## src/rtl/debounce_sync.sv

```systemverilog
// Resynchronises a raw asynchronous level into the clk domain and debounces it.
// The output level, rise and fall pulses are registered and feed the downstream D_FF.
module debounce_sync #(
    parameter int SYNC_STAGES   = 2,
    parameter int STABLE_CYCLES = 4,
    parameter int CNT_W         = 8
) (
    input  logic clk,
    input  logic reset,
    input  logic din,
    output logic dout,
    output logic rise,
    output logic fall,
    output logic busy
);

    typedef enum logic [1:0] {
        ST_LO,
        CHK_HI,
        ST_HI,
        CHK_LO
    } state_t;

    localparam logic [CNT_W-1:0] CNT_LAST = CNT_W'(STABLE_CYCLES - 1);
    localparam logic [CNT_W-1:0] CNT_ONE  = CNT_W'(1);

    state_t                 state;
    logic [CNT_W-1:0]       cnt;
    logic [SYNC_STAGES-1:0] sync;
    logic                   s;

    // Only the last synchroniser stage is allowed to reach the FSM.
    assign s = sync[SYNC_STAGES-1];

    always_ff @(posedge clk) begin
        if (reset) begin
            sync <= '0;
        end else begin
            sync <= {sync[SYNC_STAGES-2:0], din};
        end
    end

    always_ff @(posedge clk) begin
        if (reset) begin
            state <= ST_LO;
            cnt   <= '0;
            dout  <= 1'b0;
            rise  <= 1'b0;
            fall  <= 1'b0;
        end else begin
            rise <= 1'b0;
            fall <= 1'b0;
            unique case (state)
                ST_LO: begin
                    if (s) begin
                        state <= CHK_HI;
                        cnt   <= CNT_ONE;
                    end else begin
                        cnt <= '0;
                    end
                end
                CHK_HI: begin
                    if (!s) begin
                        state <= ST_LO;
                        cnt   <= '0;
                    end else if (cnt == CNT_LAST) begin
                        state <= ST_HI;
                        dout  <= 1'b1;
                        rise  <= 1'b1;
                        cnt   <= '0;
                    end else begin
                        cnt <= cnt + CNT_ONE;
                    end
                end
                ST_HI: begin
                    if (!s) begin
                        state <= CHK_LO;
                        cnt   <= CNT_ONE;
                    end else begin
                        cnt <= '0;
                    end
                end
                CHK_LO: begin
                    if (s) begin
                        state <= ST_HI;
                        cnt   <= '0;
                    end else if (cnt == CNT_LAST) begin
                        state <= ST_LO;
                        dout  <= 1'b0;
                        fall  <= 1'b1;
                        cnt   <= '0;
                    end else begin
                        cnt <= cnt + CNT_ONE;
                    end
                end
                default: begin
                    state <= ST_LO;
                    cnt   <= '0;
                end
            endcase
        end
    end

    assign busy = (state == CHK_HI) || (state == CHK_LO);

endmodule

```

## config.mk

```make
export PLATFORM = ihp-sg13g2
export DESIGN_NAME = debounce_sync
export DESIGN_NICKNAME = d
export VERILOG_FILES = /design/src/rtl/debounce_sync.sv
export SDC_FILE = /design/constraint.sdc
export NUM_CORES = 1
export LEC_CHECK = 0
export BUFFER_PORTS_ARGS = -buffer_cell sg13g2_buf_2
export CAP_MARGIN = 5
export CORE_AREA = 17 17 80 83
export DETAILED_ROUTE_END_ITERATION = 12
export DIE_AREA = 0 0 97 100
export HOLD_SLACK_MARGIN = 0.15
export SLEW_MARGIN = 20
export SYNTH_ARGS = -nofsm -noshare
export SYNTH_HDL_FRONTEND = slang
export SYNTH_SLANG_ARGS = --single-unit
export TNS_END_PERCENT = 20
```

## constraint.sdc

```tcl
create_clock -name clk -period 1.24 [get_ports clk]
set_clock_uncertainty 0.2 [all_clocks]
set_input_delay 0.248 -clock clk [delete_from_list [all_inputs] [get_ports clk]]
set_output_delay 0.248 -clock clk [all_outputs]
set_load 0.005 [all_outputs]
```

==> impl_metrics.ini, run 1 <==
[grt]
grt_max_degree = 8
antenna_found_initial = 0
grt_pass1_wl_um = 2736
grt_use_total_pct = 2.986
grt_pass1_vias = 492
overflow = 0

[pwr]
clkPwrFrac_pct = 21.6
power.switching_uw = 117.2
ir_worst_vdd_mv = 1.792
leakagePower_nw = 143.8
p_per_area_nw_per_um2 = 574.4
seq_power_share_pct = 76.1
power.internal_uw = 749.8
p_sw_share_pct = 13.51
combPwrFrac_pct = 2.3

[synthesis]
ys_seq_elements = 15
synth_comb_area_leader = simple AND/OR/NAND/NOR gates
synth_simple_gate_area_share_pct = 23.14
synth_mux_area_share_pct = 0
synth_xor_area_share_pct = 9.741
ys_seq_area_share_pct = 61.64
synth_compound_area_share_pct = 3.805
syn_inst = 59
synth.distinct_cells = 22
ys_warn_count = 1
avgSynthCellArea_sq_um = 20.20
syn_area_sq_um = 1192

[clocking]
cts_setup_buffers = 0
clockBufferDepth = 2
cts_hold_buf = 6
cts_tree = done
clock_latency_ns = 0.18
clock-root-buffer = buf_2
path_clk_slew_ns = 0.05
numClockSinks = 15
h-tree-depth = 2
cts_buffers = 5

[sta]
tightest_slew_ns = 0.1913
finalCritPeriodShare_pct = 95.23
finalMaxSlewViolations = 0
slew_headroom_pct = 92.37
timing.fmax_mhz = 846.9
drv_fanout = 0
min_period_ns = 1.181
finalSetupViolations = 0
rsz0062_at_grt = no
fin_setup_tns_ns = 0
hold_viol = 0

[placed_design]
hpwl_um = 1187
place_inst = 80
port_buffers = 6
globalplace.congestion = 0.4702

[floorplan]
die_height_um = 100
die-area_sq_um = 9700
coreArea_sq_um = 3774
start_util_pct = 31.59
tap_cells = 0
fp.dieW_um = 97
rows = 16
io_pins = 7

[route]
drc_errors = 0
first_pass_iters = 3
wire_per_inst_um = 17.87
antenna_left = 0
avgViaCountPerCell = 5.033
drt_iter0_drc = 35
vias = 463
drt-total-wl_um = 1644

[setup_path]
crit_arrival_ns = 1.04
slowest_delay_ns = 0.38
cp-end-kind = register
start_kind = register
critical-path-top-delay-family = buffers and inverters
crit_required_ns = 1.10
critPathKind = reg2reg
critPathMaxFanout = 4
path_buf_inv = 1
slowest_stage = dlygate4sd3_1
crit_chain = xor2_1 -> nand2b_1 -> a21oi_1 -> dlygate4sd3_1

[layout]
fillerInstances = 251
layout-drive-gt1-share_pct = 18.48
n_antenna_cell = 0
syn_to_final_growth_pct = 26.64
final_cells = 92
final_common_cell = tiehi
layout_common_cells = tiehi, buf_2, dfrbpq_1
final_util_pct = 40.00
nets = 96

[job]
maxCapViolations = 0

[hold_path]
worstHoldPathType = in2reg

[status]
status = finished, final reports clean
per-layer routing:
metal | global-route usage (%) | wire length (um) | part of all wire (%) | vias to the layer above
Metal1 | - | - | - | 262
Metal2 | 7.512 | 888 | 54 | 195
Metal3 | 4.823 | 736 | 45 | 6
Metal4 | 0 | 18 | 1.1 | 0
Metal5 | 0 | 0 | 0 | -
cell usage after synthesis:
library cell / instances / area (sq um)
dfrbpq_1: 15 / 734.8
nor2_1: 6 / 43.55
xor2_1: 5 / 72.58
a21oi_1: 3 / 27.22
nand2_1: 3 / 21.77
nand2b_1: 3 / 27.22
nor2b_1: 3 / 27.22
xnor2_1: 3 / 43.55
nand3_1: 2 / 18.14
nor3_1: 2 / 18.14
o21ai_1: 2 / 18.14
or4_1: 2 / 29.03
and2_1: 1 / 9.072
and4_2: 1 / 16.33
buf_1: 1 / 7.258
inv_1: 1 / 5.443
nand3b_1: 1 / 12.70
nand4_1: 1 / 10.89
nor4_1: 1 / 10.89
nor4_2: 1 / 21.77
or2_1: 1 / 9.072
tiehi: 1 / 7.258
worst paths after layout:
kind	depth (start not counted)	to	from	slack (ns)
worst max register to register	4	cnt[0]	sync[1]	0.06
worst min-delay path	2	state[1]	reset	0.03
worst min register to register	2	fall	state[1]	0.13
worst max-delay path	4	cnt[0]	sync[1]	0.06
power groups by stage:
stage / registers [mW] / logic [mW] / clock network, mW
final: 0.660 / 0.0200 / 0.187
after global routing: 0.658 / 0.0226 / 0.222
after CTS: 0.659 / 0.0196 / 0.197
after detailed placement: 0.668 / 0.0145 / 0
after global placement: 0.668 / 0.0140 / 0
after floorplan: 0.668 / 0.00964 / 0
sequential cells by signal (all words and copies together), names as in the netlist:
signal	cells
cnt	8
dout	1
fall	1
rise	1
state	2
sync	2
what timing repair did:
item	CTS	global route
hold endpoints to repair	8	4
endpoints found under the setup margin	0	3
resized for setup	0	5
stage by stage:
stage               total power [mW]  area [sq um]  hold slack (ns)  worst slack, ns
floorplan                     0.6773          1294          0.04316          0.09739
global placement              0.6821          1355          0.04844          0.06260
detailed placement            0.6827          1355          0.05138          0.02749
CTS                           0.8751          1504          0.02448         0.004653
global route                  0.9031          1510          0.02153         0.008090
finish                        0.8671          1510          0.03119          0.05916
cell type report:
type	instances	area (sq um)	area share [%]
timing repair buffer	14	165.1	10.94
clock buffer	5	45.36	3.005
tie	15	108.9	7.212
multi-input combinational	41	437.3	28.97
sequential	15	742.1	49.16
clock inverter	1	5.443	0.3606
inverter	1	5.443	0.3606
kinds of logic (layout without fill, tap and decap cells):
logic type / count (synthesis) / count (layout)
AOI/OAI and AO/OA: 5 / 5
other: 1 / 15
and+or+nand+nor: 28 / 28
buffers and inverters: 2 / 21
xor gates and xnor gates: 8 / 8
DFF: 15 / 15
(Power assumes the default switching activity.)
==> run 2, diff against run 1 <==
ABC_CLOCK_PERIOD_IN_PS = 1240   (was unset)
GPL_ROUTABILITY_DRIVEN = 0   (was unset)
RECOVER_POWER = 100   (was unset)
==> run 2 against run 1 <==
Compared with the run above: cell count is the same; highest routed layer unchanged; setup slack gained 0.0017 ns; die area is the same; register-to-register slack is essentially flat; critical endpoint unchanged; largest cell class unchanged.
==> impl_metrics.ini, run 2 (synthesis results as in run 1) <==
[floorplan]
io_pins = 7
die-area_sq_um = 9700
rows = 16
coreArea_sq_um = 3774
die_height_um = 100
start_util_pct = 31.59
fp.dieW_um = 97
tap_cells = 0

[pwr]
leakagePower_nw = 143.7
finalPower_uw = 867.0
p_per_area_nw_per_um2 = 577.8
ir_worst_vdd_mv = 1.791

[clocking]
clockBufferDepth = 2
cts_tree = done
numClockSinks = 15
path_clk_slew_ns = 0.05
clock_latency_ns = 0.18
clock-root-buffer = buf_2
cts_hold_buf = 6
cts_setup_buffers = 0
h-tree-depth = 2
cts_buffers = 5

[setup_path]
cp-end-kind = register
crit_required_ns = 1.10
critPathMaxFanout = 4
crit_arrival_ns = 1.04
critPathKind = reg2reg
slowest_stage = dlygate4sd3_1
critical-path-top-delay-family = buffers and inverters
start_kind = register
crit_chain = xor2_1 -> nand2b_1 -> a21oi_1 -> dlygate4sd3_1
slowest_delay_ns = 0.38
path_buf_inv = 1

[sta]
timing.fmax_mhz = 848.0
fin_setup_tns_ns = 0
finalMaxSlewViolations = 0
finalSetupViolations = 0
hold_viol = 0
slew_headroom_pct = 92.36
tightest_slew_ns = 0.1916
rsz0062_at_grt = no
min_period_ns = 1.179
finalCritPeriodShare_pct = 95.10
drv_fanout = 0

[grt]
grt_use_total_pct = 2.986
grt_max_degree = 8
grt_pass1_wl_um = 2736
antenna_found_initial = 0
grt_pass1_vias = 492
overflow = 0

[placed_design]
place_inst = 80
hpwl_um = 1187
port_buffers = 6

[layout]
largestRegisters = cnt: 8 flops, state: 2 flops, sync: 2 flops
syn_to_final_growth_pct = 25.88
largest_register_ffs = 8
final_common_cell = tiehi
n_antenna_cell = 0
nets = 96
top_register = cnt
layout_common_cells = tiehi, dfrbpq_1, buf_2
layout-drive-gt1-share_pct = 13.04
final_cells = 92

[route]
antenna_left = 0
drc_errors = 0
drt_iter0_drc = 35
wire_per_inst_um = 17.77
avgViaCountPerCell = 5.076
drt-total-wl_um = 1635
first_pass_iters = 3
vias = 467

[job]
maxCapViolations = 0

[hold_path]
worstHoldPathType = in2reg

[status]
status = finished, final reports clean
[run 2: cell types whose count changed in the layout (fill, tap and decap cells not counted)]
cell	delta
and4_1	+1
and4_2	-1
buf_1	+4
buf_2	-4
[run 2: worst paths after layout]
check	from	cells after the start	to	slack (ns)
setup / recovery	sync[1]	4	cnt[0]	0.06
hold / removal	reset	2	state[1]	0.03
setup reg to reg	sync[1]	4	cnt[0]	0.06
hold reg to reg	state[1]	2	fall	0.13
[run 2: worst register-to-register path, stage by stage (launching register included)]
cell and delay [ns]:
dfrbpq_2 0.21, xor2_1 0.11, nand2b_1 0.10, a21oi_1 0.08, dlygate4sd3_1 0.38
[run 2: stage by stage]
| stage | setup WS [ns] | hold WS, ns | utilization, % | instance area (sq um) |
|---|---|---|---|---|
| after floorplan | 0.09739 | 0.04316 | - | 1294 |
| after global placement | 0.06260 | 0.04844 | 35.91 | 1355 |
| after detailed placement | 0.02749 | 0.05138 | 35.91 | 1355 |
| after CTS | 0.004653 | 0.02448 | 39.86 | 1504 |
| after global routing | 0.008090 | 0.02153 | 39.76 | 1501 |
| final | 0.06081 | 0.03174 | 39.76 | 1501 |
[run 2: power breakdown]
part	switching, mW	internal, mW
clock network	0.105	0.0819
logic	0.00974	0.0101
registers	0.00239	0.658
total	0.117	0.750
[run 2: layout make-up]
cell class | count | area [sq um]
Clock inverter | 1 | 5.443
Inverter | 1 | 5.443
Sequential cell | 15 | 742.1
Timing Repair Buffer | 14 | 157.9
Tie cell | 15 | 108.9
Fill cell | 253 | 2273
Multi-Input combinational cell | 41 | 435.5
Clock buffer | 5 | 45.36
[run 2: what timing repair did]
item | CTS | global route
resized for setup | 0 | 5
endpoints found under the hold margin | 8 | 4
setup endpoints to repair | 0 | 3
[run 2: metal layers]
layer | wire length (um) | up-vias | track usage, %
Metal1 | - | 261 | -
Metal4 | 23 | 0 | 0
Metal3 | 735 | 8 | 4.823
Metal2 | 876 | 198 | 7.512
Metal5 | 0 | - | 0
==> run 3, diff against run 2 <==
CTS_BUF_LIST = sg13g2_buf_16   (was unset)
==> run 3 against run 2 <==
Compared with the run above: maximum frequency down 1.9%; clock-buffer cell count unchanged; clock power rose to 4.1 times the previous value.
==> impl_metrics.ini, run 3 (synthesis results as in run 1) <==
[grt]
grt_pass1_wl_um = 3283
overflow = 0
grt_use_total_pct = 3.532
antenna_found_initial = 0
grt_pass1_vias = 554
grt_max_degree = 8

[setup_path]
crit_chain = buf_1 -> dlygate4sd3_1 -> nand2b_1 -> nor4_2 -> nand2b_1
slowest_delay_ns = 0.40
endpoint = dout
critPathMaxFanout = 4
r2r_start = cnt[3]
crit_arrival_ns = 1.02
cp-end-kind = register
critPathKind = in2reg
crit_required_ns = 1.05
slowest_stage = dlygate4sd3_1
start_kind = input pin
rr_worst_depth = 4
crit_top_cell = nand2b_1
rr_endpoint = dout
ff2ff_setup_slack_ns = 0.04
startpoint = reset

[sta]
finalMaxSlewViolations = 0
fin_setup_tns_ns = 0
tightest_slew_ns = 0.2084
rsz0062_at_grt = yes
finalSetupViolations = 0
worst_hold_slack_ns = 0.1558
drv_fanout = 0
min_period_ns = 1.201
hold_viol = 0
slew_headroom_pct = 91.69
finalCritPeriodShare_pct = 96.89
timing.fmax_mhz = 832.3

[route]
first_pass_iters = 4
wire_per_inst_um = 19.50
avgViaCountPerCell = 5.087
metal3_length_um = 816
drt-total-wl_um = 2008
drc_errors = 0
wl_metal2_um = 1155
drt_iter0_drc = 34
antenna_left = 0
wl_metal4_um = 36
highest_layer = Metal4
vias = 524

[clocking]
cts_setup_buffers = 0
clock-root-buffer = buf_16
clock_latency_ns = 0.13
clockBufferDepth = 2
cts_tree = done
numClockSinks = 15
h-tree-depth = 2
path_clk_slew_ns = 0.02
cts_buffers = 5

[layout]
largest_register_ffs = 8
nets = 107
fillerInstances = 222
syn_to_final_growth_pct = 55.56
top_register = cnt
n_antenna_cell = 0
largestRegisters = cnt: 8 flops, state: 2 flops, sync: 2 flops
layout-drive-gt1-share_pct = 8.738
layout_common_cells = dfrbpq_1, tiehi, dlygate4sd3_1

[floorplan]
coreArea_sq_um = 3774
tap_cells = 0
rows = 16
start_util_pct = 31.59
io_pins = 7
die_height_um = 100
die-area_sq_um = 9700
fp.dieW_um = 97

[placed_design]
hpwl_um = 1187
port_buffers = 6

[pwr]
p_per_area_nw_per_um2 = 788.1
leakagePower_nw = 131.6
ir_worst_vdd_mv = 4.791

[status]
status = finished, final reports clean

[hold_path]
worstHoldPathType = reg2reg

[job]
maxCapViolations = 0
[run 3: cell count changes in the layout (fill, tap and decap cells not counted)]
cell           previous run  this run
and4_2                    0         1
dfrbpq_2                  4         0
and4_1                    1         0
buf_2                     7         2
buf_16                    0         5
dlygate4sd3_1             5        15
dlygate4sd2_1             1         2
dfrbpq_1                 11        15
[run 3: power breakdown]
part / total (mW) / switching (mW) / internal [mW]
Combinational: 0.0322 / 0.0123 / 0.0198
Sequential: 0.663 / 0.00193 / 0.662
Clock: 0.766 / 0.178 / 0.588
[run 3: worst max-delay path, delay by kind of cell]
family	cells	cell delay [ns]
buffers and inverters	2	0.47
and+or+nand+nor	3	0.31
[run 3: what timing repair did]
action,CTS,global route
hold buffers,16,1
endpoints found under the setup margin,0,5
gates resized for setup,0,4
hold endpoints to repair,8,1
[run 3: metal layers]
| metal | vias up | global-route usage [%] |
|---|---|---|
| Metal5 | - | 0 |
| Metal2 | 223 | 9.803 |
| Metal3 | 14 | 5.051 |
| Metal1 | 287 | - |
| Metal4 | 0 | 0 |
[run 3: cell type report]
type / count / area (sq um) / share of cell area (%)
Clock buffer: 5 / 226.8 / 12.23
Multi-Input combinational cell: 41 / 437.3 / 23.58
Tie cell: 15 / 108.9 / 5.871
Timing Repair Buffer: 25 / 335.7 / 18.10
Inverter: 1 / 5.443 / 0.2935
Sequential cell: 15 / 734.8 / 39.63
Clock inverter: 1 / 5.443 / 0.2935
[run 3: per-stage QoR]
stage	std cells	utilization [%]	cell area (sq um)	setup WS, ns	total power [mW]
5_1_grt	103	49.13	1854	-0.03092	1.501
2_1_floorplan	73	-	1294	0.09739	0.6773
3_5_place_dp	80	35.91	1355	0.02749	0.6827
3_3_place_gp	80	35.91	1355	0.06260	0.6821
4_1_cts	102	48.99	1849	0.01523	1.467
6_report	103	49.13	1854	0.03855	1.461
[run 3: worst min-delay path by stage]
| stage | depth (start not counted) | from | slack, ns | to |
|---|---|---|---|---|
| after global routing | 2 | cnt[3] | 0.18 | cnt[3] |
| after CTS | 2 | cnt[3] | 0.16 | cnt[3] |
| after global placement | 1 | sync[0] | 0.05 | sync[1] |
| final | 2 | state[0] | 0.16 | state[1] |
| after detailed placement | 1 | sync[0] | 0.05 | sync[1] |
| after floorplan | 1 | sync[0] | 0.04 | sync[1] |
